--- config.mk ---
export PLATFORM = ihp-sg13g2
export DESIGN_NAME = reset_stage_sequencer
export DESIGN_NICKNAME = d
export VERILOG_FILES = /design/src/rtl/reset_seq_pkg.sv /design/src/rtl/reset_sync.sv /design/src/rtl/reset_stage_sequencer.sv
export SDC_FILE = /design/constraint.sdc
export NUM_CORES = 1
export LEC_CHECK = 0
export ABC_CLOCK_PERIOD_IN_PS = 1500
export CAP_MARGIN = 10
export CORE_MARGIN = 20
export CORE_UTILIZATION = 40
export DETAILED_ROUTE_END_ITERATION = 12
export DONT_BUFFER_PORTS = 1
export MAX_ROUTING_LAYER = Metal4
export SLEW_MARGIN = 20
export SYNTH_ARGS = -nofsm -noshare
export SYNTH_HDL_FRONTEND = slang
export SYNTH_SLANG_ARGS = --single-unit
--- constraint.sdc ---
create_clock -name CLK -period 1.5 [get_ports CLK]
set_clock_uncertainty 0.15 [all_clocks]
set_input_delay 0.3 -clock CLK [delete_from_list [all_inputs] [get_ports CLK]]
set_output_delay 0.3 -clock CLK [all_outputs]
set_load 0.005 [all_outputs]
--- src/rtl/reset_seq_pkg.sv ---
// Shared types and constants for the staged reset-release sequencer.
package reset_seq_pkg;

  localparam int unsigned CNT_W           = 16;
  localparam int unsigned DEF_NUM_STAGES  = 4;
  localparam int unsigned DEF_STAGE_DELAY = 16;
  localparam int unsigned DEF_ACK_TIMEOUT = 255;
  localparam int unsigned DEF_SYNC_STAGES = 2;

  typedef enum logic [2:0] {
    ST_IDLE,
    ST_SETTLE,
    ST_RELEASE,
    ST_WAIT_ACK,
    ST_GAP,
    ST_RUN,
    ST_FAULT
  } state_e;

  // Saturating increment: the counter sticks at all-ones instead of wrapping.
  function automatic logic [CNT_W-1:0] sat_inc(input logic [CNT_W-1:0] v);
    return (&v) ? v : v + CNT_W'(1);
  endfunction

endpackage

--- src/rtl/reset_sync.sv ---
// Level synchronizer for the fabric reset; output is the last flop of the chain.
module reset_sync #(
  parameter int unsigned DEPTH = 2
) (
  input  logic clk,
  input  logic rst,
  input  logic d,
  output logic q
);

  logic [DEPTH-1:0] sync_q;

  always_ff @(posedge clk) begin
    if (rst) begin
      sync_q <= '0;
    end else begin
      sync_q <= {sync_q[DEPTH-2:0], d};
    end
  end

  assign q = sync_q[DEPTH-1];

endmodule

--- src/rtl/reset_stage_sequencer.sv ---
// Releases NUM_STAGES reset domains in ascending order, waiting for each
// stage's acknowledge and a settle gap before releasing the next one.
module reset_stage_sequencer
  import reset_seq_pkg::*;
#(
  parameter int unsigned NUM_STAGES  = DEF_NUM_STAGES,
  parameter int unsigned STAGE_DELAY = DEF_STAGE_DELAY,
  parameter int unsigned ACK_TIMEOUT = DEF_ACK_TIMEOUT,
  parameter int unsigned SYNC_STAGES = DEF_SYNC_STAGES
) (
  input  logic                  CLK,
  input  logic                  RST,
  input  logic                  FABRIC_RESET_N,
  input  logic [NUM_STAGES-1:0] STAGE_ACK,
  output logic [NUM_STAGES-1:0] STAGE_RESET_N,
  output logic                  SYS_READY,
  output logic                  FAULT,
  output logic [2:0]            CUR_STAGE
);

  localparam logic [CNT_W-1:0] DELAY_LAST   = CNT_W'(STAGE_DELAY - 1);
  localparam logic [CNT_W-1:0] TIMEOUT_LAST = CNT_W'(ACK_TIMEOUT - 1);
  localparam logic [2:0]       LAST_STAGE   = 3'(NUM_STAGES - 1);

  state_e                  state_q;
  logic [CNT_W-1:0]        cnt_q;
  logic                    fab_ok;
  logic [NUM_STAGES-1:0]   stage_bit;
  logic                    ack_cur;

  reset_sync #(
    .DEPTH(SYNC_STAGES)
  ) u_sync (
    .clk (CLK),
    .rst (RST),
    .d   (FABRIC_RESET_N),
    .q   (fab_ok)
  );

  // Only the acknowledge of the stage currently being released is looked at,
  // so early acknowledges from unreleased stages have no effect.
  assign stage_bit = NUM_STAGES'(1) << CUR_STAGE;
  assign ack_cur   = |(STAGE_ACK & stage_bit);

  always_ff @(posedge CLK) begin
    if (RST) begin
      state_q       <= ST_IDLE;
      cnt_q         <= '0;
      CUR_STAGE     <= '0;
      STAGE_RESET_N <= '0;
      SYS_READY     <= 1'b0;
      FAULT         <= 1'b0;
    end else if (!fab_ok) begin
      // Losing the fabric reset collapses every state, FAULT included, to IDLE.
      state_q       <= ST_IDLE;
      cnt_q         <= '0;
      CUR_STAGE     <= '0;
      STAGE_RESET_N <= '0;
      SYS_READY     <= 1'b0;
      FAULT         <= 1'b0;
    end else begin
      case (state_q)
        ST_IDLE: begin
          cnt_q         <= '0;
          CUR_STAGE     <= '0;
          STAGE_RESET_N <= '0;
          SYS_READY     <= 1'b0;
          state_q       <= ST_SETTLE;
        end

        ST_SETTLE: begin
          if (cnt_q == DELAY_LAST) begin
            cnt_q   <= '0;
            state_q <= ST_RELEASE;
          end else begin
            cnt_q <= sat_inc(cnt_q);
          end
        end

        ST_RELEASE: begin
          STAGE_RESET_N <= STAGE_RESET_N | stage_bit;
          cnt_q         <= '0;
          state_q       <= ST_WAIT_ACK;
        end

        // An acknowledge in the expiry cycle wins over the timeout.
        ST_WAIT_ACK: begin
          if (ack_cur) begin
            cnt_q <= '0;
            if (CUR_STAGE == LAST_STAGE) begin
              SYS_READY <= 1'b1;
              state_q   <= ST_RUN;
            end else begin
              state_q <= ST_GAP;
            end
          end else if (cnt_q == TIMEOUT_LAST) begin
            cnt_q         <= '0;
            STAGE_RESET_N <= '0;
            FAULT         <= 1'b1;
            state_q       <= ST_FAULT;
          end else begin
            cnt_q <= sat_inc(cnt_q);
          end
        end

        ST_GAP: begin
          if (cnt_q == DELAY_LAST) begin
            cnt_q     <= '0;
            CUR_STAGE <= CUR_STAGE + 3'd1;
            state_q   <= ST_RELEASE;
          end else begin
            cnt_q <= sat_inc(cnt_q);
          end
        end

        ST_RUN: begin
          if (STAGE_ACK != '1) begin
            STAGE_RESET_N <= '0;
            SYS_READY     <= 1'b0;
            FAULT         <= 1'b1;
            state_q       <= ST_FAULT;
          end
        end

        ST_FAULT: begin
          STAGE_RESET_N <= '0;
          SYS_READY     <= 1'b0;
          FAULT         <= 1'b1;
        end

        default: begin
          state_q       <= ST_IDLE;
          cnt_q         <= '0;
          STAGE_RESET_N <= '0;
          SYS_READY     <= 1'b0;
          FAULT         <= 1'b0;
        end
      endcase
    end
  end

endmodule

# After elaboration in Yosys (flattened, before gate mapping)
# Cells that the tools add are included.
# Widths: inputs -> output; s select.
# word_totals
reg_bits	30
inputBits	7
output_inout_bits	9
# op_classes
addsub	2
n_eq_ne	18
shifts	1
mux	25
n_bitwise	7
reduce_logical	14
# ops
op	n
$mux 16	4
$pmux 16 s3	1
$pmux 3 s6	1
$add 16x1->16 const B	1
$eq 16x4->1 const B	1
$eq 16x8->1 const B	1
$pmux 4 s4	1
$reduce_and 16->1	1
$reduce_and 4->1	4
$mux 3	5
$mux 4	3
$ne 2x2->1 const B	6
$eq 3x2->1 const B	3
$eq 3x3->1 const B	3
$reduce_or 4->1	2
$mux 1	7
$pmux 3 s2	1
$reduce_or 2->1	3
$not 1->1	5
$and 4x4->4	1
$ne 4x4->1 const B	1
$or 4x4->4	1
$pmux 1 s4	1
$shl 1x3->4 const A	1
9 further kinds	9

# Depth between registers and ports, before layout
# Gate-level depths: netlist of the first run.
# logic_depth
ltp_word	5
mapped_depth	8

# Modules after synthesis
# A second synthesis of the first run with hierarchy kept.
# hier_totals
hier_cells	261
hier_area_um2	3596.1
# modules_own_cells
mod	n_inst	cells_per_inst	area_per_inst_um2	seq_area_each_um2
reset_stage_sequencer	1	256	3472.7	1371.7
reset_sync	1	5	123.4	98.0

# Worst setup path after synthesis of the first run
# No wires, ideal clock.
# synth_path
kind	flip-flop to flip-flop
start	reg cnt_q[2]
end	reg cnt_q[5]
setup_ns	0.117
arrival_ns	1.260
setup_slack_ns	-0.027
path_stages_with_launch	8
path_buffers	2
cell_sequence	dfrbpq_1 > buf_8 > nand4_1 > nor4_2 > nand3_1 > buf_4 > a221oi_1 > a21o_1
# synth_via
elab_chain_cells	5
# synth_rtl
element	line	rtl
start, declared	reset_stage_sequencer.sv:26	logic [CNT_W-1:0] cnt_q;
start signal, assigned	reset_stage_sequencer.sv:76	cnt_q <= sat_inc(cnt_q);
start signal, assigned	reset_stage_sequencer.sv:102	cnt_q <= sat_inc(cnt_q);
start signal, assigned	reset_stage_sequencer.sv:112	cnt_q <= sat_inc(cnt_q);
$add 16x1->16 / $reduce_and 16->1 (equally long branches)	reset_seq_pkg.sv:22	return (&v) ? v : v + CNT_W'(1);
$mux 16	reset_seq_pkg.sv:22	
$mux 16	reset_stage_sequencer.sv:96	end else if (cnt_q == TIMEOUT_LAST) begin
$mux 16	reset_stage_sequencer.sv:88	if (ack_cur) begin
$pmux 16 s3 *	reset_stage_sequencer.sv:62	case (state_q)
# Every way passes the cells marked *; elsewhere a longest branch is shown, timed or not.
# A chain may end at the register's enable or synchronous reset.

# Worst setup path after layout of the first run
# layout_path
start	reg cnt_q[5]
end	reg cnt_q[6]
# The elaborated chain is that of the path after synthesis.

==> flow_metrics.tcl, run 1 <==
set metrics [dict create \
    post-route-util 0.5044 \
    reg2reg_setup_slack_ps 20 \
    die_w_um 138.9 \
    vias_per_cell 6.294 \
    wl_mm 8.413 \
    synth_comb_area_leader "compound AO/OA/AOI/OAI gates" \
    first_iter_violations 198 \
    crit_end "cnt_q[6]" \
    drv_slew 0 \
    num_vias 2310 \
    worstMarginPinSlew_ps 258.1 \
    crit_type "flop to flop" \
    synthCells 274 \
    grt_overflow_total 0 \
    initial_core_util 0.4209 \
    min_path_type "flop to flop" \
    r2r_end "cnt_q[6]" \
    ys_seq_area_frac 0.3755 \
    grt_pass1_vias 2228 \
    switchingPower_uw 228.4 \
    setup_viol 0 \
    yosysWarnings 1 \
    nets 374 \
    clk_latency_ps 230 \
    track_usage 0.08236 \
    rows 25 \
    synth_compound_area_frac 0.2749 \
    pwr-share-clk 0.271 \
    whs_path_depth 1 \
    synth-xor-area-share 0.007418 \
    reg2reg_from "cnt_q[5]" \
    numPortBuffers 0 \
    clock_path_buffers 2 \
    synth_area_mm2 0.003914 \
    antenna_found_initial 0 \
    drcViolationCount 0 \
    route.metal4.wl_um 389 \
    final_cell_mix "buf_1, o21ai_1, a21oi_1, tiehi, dfrbpq_1" \
    ys_types 30 \
    syn_to_final_growth_pct 19.84 \
    fin_crit_ps 1482 \
    ys_ff_latch 30 \
    power.share.switching 0.1470 \
    rsz0062_at_grt "true" \
    outcome "completed" \
    arrival_ps 1440 \
    avgSynthCellArea_um2 14.28 \
    metal2Wirelength_mm 4.343 \
    clk_pin_slew_worst_paths_ps 40 \
    fanout_violations 0 \
    cts_buffers 9 \
    grt_max_degree 9 \
    synth_mux_area_frac 0.009273 \
    fin_setup_tns_ps 0 \
    startpoint "cnt_q[5]" \
    drv_cap 0 \
    max_freq_mhz 674.5 \
    power_frac_seq 0.699 \
    combPwrFrac 0.030 \
    cp.required_ps 1460 \
    place.gp.congestion 0.5611 \
    hold_viol 0 \
    firstDrtPassIters 4 \
    cts-htree-levels 3 \
    holdWs_ps 129.0 \
    wl_per_cell_um 22.92 \
    ir_drop_uv 2866 \
    cp_max_fo 6 \
    slew_headroom 0.8971 \
    p_int_uw 1325 \
    cp-end-kind "flop" \
    power.leakage_uw 0.2985 \
    wl_metal3_mm 3.680 \
    dpl.hpwl_mm 6.293 \
    taps 0 \
    period_share 0.9883 \
    nFillCells 585 \
    die_h_um 138.9 \
    reg2reg_depth 7 \
    grt_pass1_wl_mm 12.92 \
    cp-start-kind "flop" \
    pin_count 16 \
    synth-simple-area-share 0.2592 \
    cts_root_buf "buf_4" \
    coreArea_mm2 0.009299 \
    cts_tree "done" \
    drive_above_1_share 0.08719 \
    die_area_mm2 0.01930 \
    power_per_cell_area_mw_per_mm2 331.3 \
    diodes 0 \
    detail-route-antenna-nets 0 \
    hold_start "u_sync.sync_q[0]" \
    layout_commonest_cell "buf_1" \
    clock-sinks 30 \
]
==> critical path: stages (launching register included) <==
cell and delay, ps:
dfrbpq_2 210, nand4_1 130, buf_2 120, nor4_2 170
nand3_1 180, buf_4 130, a221oi_1 160, a21o_1 110
==> cell families after synthesis <==
group           Yosys count
simple gates            104
compound gates          103
buf+inv                  32
flops                    30
xor+xnor                  2
mux                       2
other cells               1
==> power by group through the flow <==
stage	Combinational [uW]	Clock, uW	Sequential, uW
after floorplan	32.4	0	1100
after global placement	39.0	0	1100
after detailed placement	39.1	0	1100
after CTS	42.9	436	1080
after global routing	51.7	470	1090
final	46.8	421	1090
==> timing repair <==
item | 4_1_cts | 5_1_grt
setup buffers | 3 | 17
hold buffers | 2 | 0
gates resized for setup | 2 | 13
endpoints found under the hold margin | 2 | 0
pin swaps | 2 | 10
endpoints found under the setup margin | 7 | 23
==> Yosys cell counts <==
master	count	area, um^2
o21ai_1	35	317.5
a21oi_1	33	299.4
dfrbpq_1	30	1470
a21o_1	17	215.9
inv_1	15	81.65
a221oi_1	13	188.7
nor2_1	13	94.35
nand2b_1	12	108.9
nand4_1	11	119.8
and2_1	10	90.72
buf_1	10	72.58
nand2_1	10	72.58
nor2b_1	9	81.65
nand3_1	7	63.50
a22oi_1	5	54.24
and4_1	5	72.58
nand3b_1	5	63.50
nor3_1	5	45.36
or2_1	5	45.36
and3_1	4	50.80
buf_8	4	94.35
nor4_1	4	43.55
buf_2	2	18.14
mux2_1	2	36.29
or3_1	2	25.40
xnor2_1	2	29.03
buf_4	1	14.52
nor4_2	1	21.77
or4_1	1	14.52
tiehi	1	7.258
==> layout make-up <==
class,instances,area (um^2),area share
clock buffers,9,130.6,0.02785
inverters,15,81.65,0.01741
flip-flops and latches,30,1484,0.3164
tie cells,30,217.7,0.04642
clock inverters,2,10.89,0.002321
repair buffers,70,582.4,0.1242
multi-input cells,211,2183,0.4654
==> routing by layer <==
layer,track usage,share of wire
Metal2,0.1443,0.52
Metal3,0.09633,0.44
Metal4,0.001924,0.046
Metal5,-,0
==> registers in the layout, indices dropped and copies added, names as in the netlist <==
name and cells:
u_sync.sync_q 2, cnt_q 16, CUR_STAGE 3, STAGE_RESET_N 4, SYS_READY 1, FAULT 1
state_q 3
==> per-stage QoR <==
stage | setup WS (ps) | power (uW) | cell area, um^2 | instances
2_1_floorplan | 13.47 | 1129 | 4124 | 303
3_3_place_gp | 1.756 | 1136 | 4300 | 335
3_5_place_dp | -20.87 | 1136 | 4300 | 335
4_1_cts | 12.33 | 1563 | 4512 | 351
5_1_grt | -83.53 | 1607 | 4690 | 367
6_report | 17.51 | 1554 | 4690 | 367
==> worst min path at each step <==
stage / to / slack, ps
detailed placement: u_sync.sync_q[1] / 100
floorplan: u_sync.sync_q[1] / 90
CTS: u_sync.sync_q[1] / 110
finish: u_sync.sync_q[1] / 130
global route: u_sync.sync_q[1] / 130
global placement: u_sync.sync_q[1] / 100
(Power assumes the default switching activity.)
==> run 2, diff against run 1 <==
==> constraint.sdc (replaced) <==
create_clock -name CLK -period 1.5 [get_ports CLK]
set_clock_uncertainty 0.15 [all_clocks]
set_input_delay 0.15 -clock CLK [delete_from_list [all_inputs] [get_ports CLK]]
set_output_delay 0.15 -clock CLK [all_outputs]
set_load 0.005 [all_outputs]
==> flow_metrics.tcl, run 2 (synthesized netlist as in run 1, its figures left out) <==
set metrics [dict create \
    power_frac_seq 0.701 \
    largest_reg_flops 16 \
    pwr-share-clk 0.271 \
    route.metal4.wl_um 254 \
    num_vias 2238 \
    drive_above_1_share 0.08782 \
    ir_drop_uv 2057 \
    die_area_mm2 0.01930 \
    place_area_mm2 0.004275 \
    switchingPower_uw 226.8 \
    critPathSlowestCell "dfrbpq_1" \
    fin_crit_ps 1413 \
    finalInstanceArea_mm2 0.004561 \
    use_metal4 0 \
    cts_root_buf "buf_4" \
    clock_path_buffers 2 \
    place.gp.congestion 0.5608 \
    first_iter_violations 131 \
    finalNonFillerCells 353 \
    fin_setup_tns_ps 0 \
    syn_to_final_growth_pct 16.55 \
    p_total_uw 1551 \
    max_freq_mhz 707.5 \
    antenna_found_initial 0 \
    clk_latency_ps 220 \
    use_metal3 0.09996 \
    grt_overflow_total 0 \
    pin_count 16 \
    fanout_violations 0 \
    coreArea_mm2 0.009299 \
    clk_pin_slew_worst_paths_ps 40 \
    drv_cap 0 \
    slew_headroom 0.8635 \
    drcViolationCount 0 \
    numPortBuffers 0 \
    diodes 0 \
    dp_cells 332 \
    top_regs "cnt_q: 16 flops, STAGE_RESET_N: 4 flops" \
    period_share 0.9423 \
    cpPeakStageDelay_ps 220 \
    grt_pass1_wl_mm 13.28 \
    drv_slew 0 \
    crit_buf_inv 1 \
    wl_metal3_mm 3.651 \
    cp.required_ps 1450 \
    cts_tree "done" \
    die_h_um 138.9 \
    grt_pass1_vias 2256 \
    min_path_type "primary input to flop" \
    worstMarginPinSlew_ps 342.3 \
    wl_mm 8.182 \
    die_w_um 138.9 \
    p_int_uw 1324 \
    grt_use_metal2 0.1489 \
    metal2Wirelength_mm 4.275 \
    wl_per_cell_um 23.18 \
    rows 25 \
    final_cell_mix "buf_1, o21ai_1, a21oi_1, tiehi, dfrbpq_1" \
    initial_core_util 0.4209 \
    dpl.hpwl_mm 6.396 \
    path_cells "nand4_1 > nor4_2 > buf_1 > nand3_1 > or3_1 > a21oi_1" \
    combPwrFrac 0.029 \
    cp-start-kind "flop" \
    firstDrtPassIters 4 \
    vias_per_cell 6.340 \
    cts_buffers 9 \
    path_delay_family "simple AND/OR/NAND/NOR gates" \
    nets 360 \
    power_per_cell_area_mw_per_mm2 340.1 \
    cp-end-kind "flop" \
    largest-register "cnt_q" \
    clock-sinks 30 \
    detail-route-antenna-nets 0 \
    power.leakage_uw 0.3060 \
    grt.busiest_layer "Metal2" \
    power.share.switching 0.1462 \
    cts-htree-levels 3 \
    track_usage 0.08460 \
    layout_commonest_cell "buf_1" \
    setup_viol 0 \
    cp_max_fo 7 \
    crit_type "flop to flop" \
    hold_viol 0 \
    grt_max_degree 9 \
    arrival_ps 1360 \
    taps 0 \
    outcome "completed" \
]
-- run 2: layout make-up --
class / count / area (um^2)
flip-flops and latches: 30 / 1482
inverters: 15 / 81.65
clock inverters: 2 / 10.89
repair buffers: 56 / 455.4
tie cells: 30 / 217.7
multi-input cells: 211 / 2183
clock buffers: 9 / 130.6
fillers: 584 / 4737
-- run 2: timing repair --
item                                    4_1_cts  5_1_grt
pin swaps                                     1        6
resized for setup                             1       12
endpoints found under the hold margin         2        0
endpoints found under the setup margin        5       25
setup buffers                                 3        5
hold buffers                                  2        0
-- run 2: stage by stage --
stage | setup slack [ps] | hold WS [ps] | util
global route | -6.020 | 90.61 | 0.4905
floorplan | 13.47 | 52.78 | -
global placement | 20.14 | 54.93 | 0.4597
detailed placement | 6.295 | 56.85 | 0.4597
CTS | 33.05 | 75.14 | 0.4821
finish | 86.56 | 93.62 | 0.4905
-- run 2: final timing paths --
check	depth (start not counted)	from	slack, ps	to
worst max-delay path	6	cnt_q[4]	90	cnt_q[14]
worst min-delay path	5	STAGE_ACK[3]	90	state_q[0]
worst max register to register	6	cnt_q[4]	90	cnt_q[14]
worst min register to register	1	u_sync.sync_q[0]	110	u_sync.sync_q[1]
-- run 2: per-layer routing --
| metal | part of all wire | vias to the layer above |
|---|---|---|
| Metal1 | - | 1159 |
| Metal2 | 0.52 | 1026 |
| Metal3 | 0.45 | 53 |
| Metal4 | 0.031 | 0 |
| Metal5 | 0 | - |
-- run 2: power by group through the flow --
stage | combinational (uW) | sequential (uW) | clock [uW]
2_1_floorplan | 32.4 | 1100 | 0
3_3_place_gp | 37.4 | 1100 | 0
3_5_place_dp | 37.8 | 1100 | 0
4_1_cts | 41.5 | 1090 | 440
5_1_grt | 50.5 | 1090 | 469
6_report | 44.7 | 1090 | 420
-- run 2: worst min-delay path: cells and delay by family --
| kind | cells | cell delay (ps) |
|---|---|---|
| AO/OA/AOI/OAI | 2 | 130 |
| AND/OR/NAND/NOR | 3 | 150 |
==> run 3, diff against run 2 <==
Settings changed: HOLD_SLACK_MARGIN from default to 0.12.
==> flow_metrics.tcl, run 3 (synthesized netlist as in run 1, its figures left out) <==
set metrics [dict create \
    outcome "completed" \
    min_to "STAGE_RESET_N[2]" \
    whs_path_depth 2 \
    drcViolationCount 0 \
    power_per_cell_area_mw_per_mm2 336.1 \
    initial_core_util 0.4209 \
    grt_pass1_wl_mm 13.44 \
    reg2reg_depth 6 \
    cts-htree-levels 3 \
    num_vias 2264 \
    reg2reg_from "cnt_q[4]" \
    wl_per_cell_um 23.14 \
    setup_viol 0 \
    nets 365 \
    grt_max_degree 9 \
    clk_pin_slew_worst_paths_ps 40 \
    rows 25 \
    p_int_uw 1331 \
    path_cells "nand4_1 > nor4_2 > buf_1 > nand3_1 > or3_1 > a21oi_1" \
    grt_pass1_vias 2273 \
    cpPeakStageDelay_ps 220 \
    antenna_found_initial 0 \
    path_delay_family "simple AND/OR/NAND/NOR gates" \
    arrival_ps 1360 \
    max_freq_mhz 706.4 \
    taps 0 \
    power.share.switching 0.1482 \
    min_path_type "flop to flop" \
    wl_mm 8.283 \
    firstDrtPassIters 4 \
    period_share 0.9438 \
    place_area_mm2 0.004275 \
    largest-register "cnt_q" \
    dpl.hpwl_mm 6.396 \
    cp_max_fo 7 \
    crit_type "flop to flop" \
    top_regs "cnt_q: 16 flops, STAGE_RESET_N: 4 flops" \
    die_h_um 138.9 \
    vias_per_cell 6.324 \
    drive_above_1_share 0.08659 \
    power.leakage_uw 0.3030 \
    power_frac_seq 0.695 \
    cp-end-kind "flop" \
    cts_root_buf "buf_4" \
    layout_commonest_cell "buf_1" \
    first_iter_violations 135 \
    final_cell_mix "buf_1, o21ai_1, a21oi_1, tiehi, dfrbpq_1" \
    cp-start-kind "flop" \
    hold_viol 0 \
    largest_reg_flops 16 \
    detail-route-antenna-nets 0 \
    nFillCells 575 \
    coreArea_mm2 0.009299 \
    place.gp.congestion 0.5608 \
    place_ws_ps 6.295 \
    clk_latency_ps 220 \
    fin_setup_tns_ps 0 \
    fin_crit_ps 1416 \
    die_area_mm2 0.01930 \
    r2r_end "cnt_q[14]" \
    clock-sinks 30 \
    combPwrFrac 0.035 \
    post-route-util 0.5001 \
    setup_slack_ps 84.36 \
    cp.required_ps 1450 \
    slew_headroom 0.8906 \
    drv_cap 0 \
    critPathSlowestCell "dfrbpq_1" \
    ir_drop_uv 5222 \
    clock_path_buffers 2 \
    drv_slew 0 \
    pin_count 16 \
    syn_to_final_growth_pct 18.82 \
    switchingPower_uw 231.7 \
    holdWs_ps 157.3 \
    crit_buf_inv 1 \
    grt_overflow_total 0 \
    finalInstanceArea_mm2 0.004650 \
    pwr-share-clk 0.270 \
    diodes 0 \
    cts_tree "done" \
    numPortBuffers 0 \
    fanout_violations 0 \
    hold_start "STAGE_RESET_N[2]" \
    reg2reg_setup_slack_ps 80 \
    track_usage 0.08576 \
    die_w_um 138.9 \
    cts_buffers 9 \
    worstMarginPinSlew_ps 274.4 \
]
run 3: cell types whose count changed in the layout (fill, tap and decap cells not counted):
| cell | before | now |
|---|---|---|
| buf_2 | 9 | 8 |
| buf_4 | 11 | 12 |
| dfrbpq_1 | 23 | 24 |
| nor2b_1 | 9 | 8 |
| dfrbpq_2 | 7 | 6 |
| dlygate4sd3_1 | 2 | 7 |
| nor2b_2 | 0 | 1 |
run 3: worst min-delay path, cell delays in order (launching register included):
cell      delay, ps
dfrbpq_1        190
inv_1            40
a21oi_1          50
run 3: through the flow:
step,power [uW],cells
floorplan,1129,303
global placement,1135,332
detailed placement,1136,332
CTS,1576,353
global route,1615,358
finish,1563,358
run 3: repair_timing:
action | 4_1_cts | 5_1_grt
hold buffers | 7 | 0
setup endpoints to repair | 5 | 25
endpoints found under the hold margin | 7 | 0
resized for setup | 1 | 13
setup buffers | 3 | 5
cloned | 0 | 0
pin swaps | 1 | 6
run 3: power groups by stage:
stage | Clock [uW] | Sequential (uW) | Combinational, uW
3_3_place_gp | 0 | 1100 | 37.4
5_1_grt | 469 | 1090 | 60.6
2_1_floorplan | 0 | 1100 | 32.4
3_5_place_dp | 0 | 1100 | 37.8
6_report | 422 | 1090 | 54.5
4_1_cts | 440 | 1090 | 50.7
run 3: how the worst max path moves through the flow:
stage	from	to	slack, ps	cells past startpoint
after floorplan	cnt_q[2]	cnt_q[5]	10	7
after global placement	cnt_q[7]	cnt_q[9]	20	7
after detailed placement	CUR_STAGE[1]	cnt_q[9]	6	5
after CTS	cnt_q[11]	state_q[1]	30	6
after global routing	cnt_q[4]	cnt_q[10]	-6	7
final	cnt_q[4]	cnt_q[14]	80	6
run 3: layout make-up:
cell class	instances	area (um^2)	share of cell area
clock buffer	9	130.6	0.02809
clock inverter	2	10.89	0.002341
inverter	15	81.65	0.01756
multi-input combinational	211	2186	0.4702
sequential	30	1481	0.3184
tie	30	217.7	0.04682
timing repair buffer	61	542.5	0.1167
run 3: per-layer routing:
metal / up-vias / wire length, um / part of all wire / global-route usage
Metal5: - / 0 / 0 / -
Metal4: 0 / 312 / 0.038 / 0
Metal3: 54 / 3699 / 0.45 / 0.1005
Metal2: 1041 / 4270 / 0.52 / 0.1520
Metal1: 1169 / - / - / -
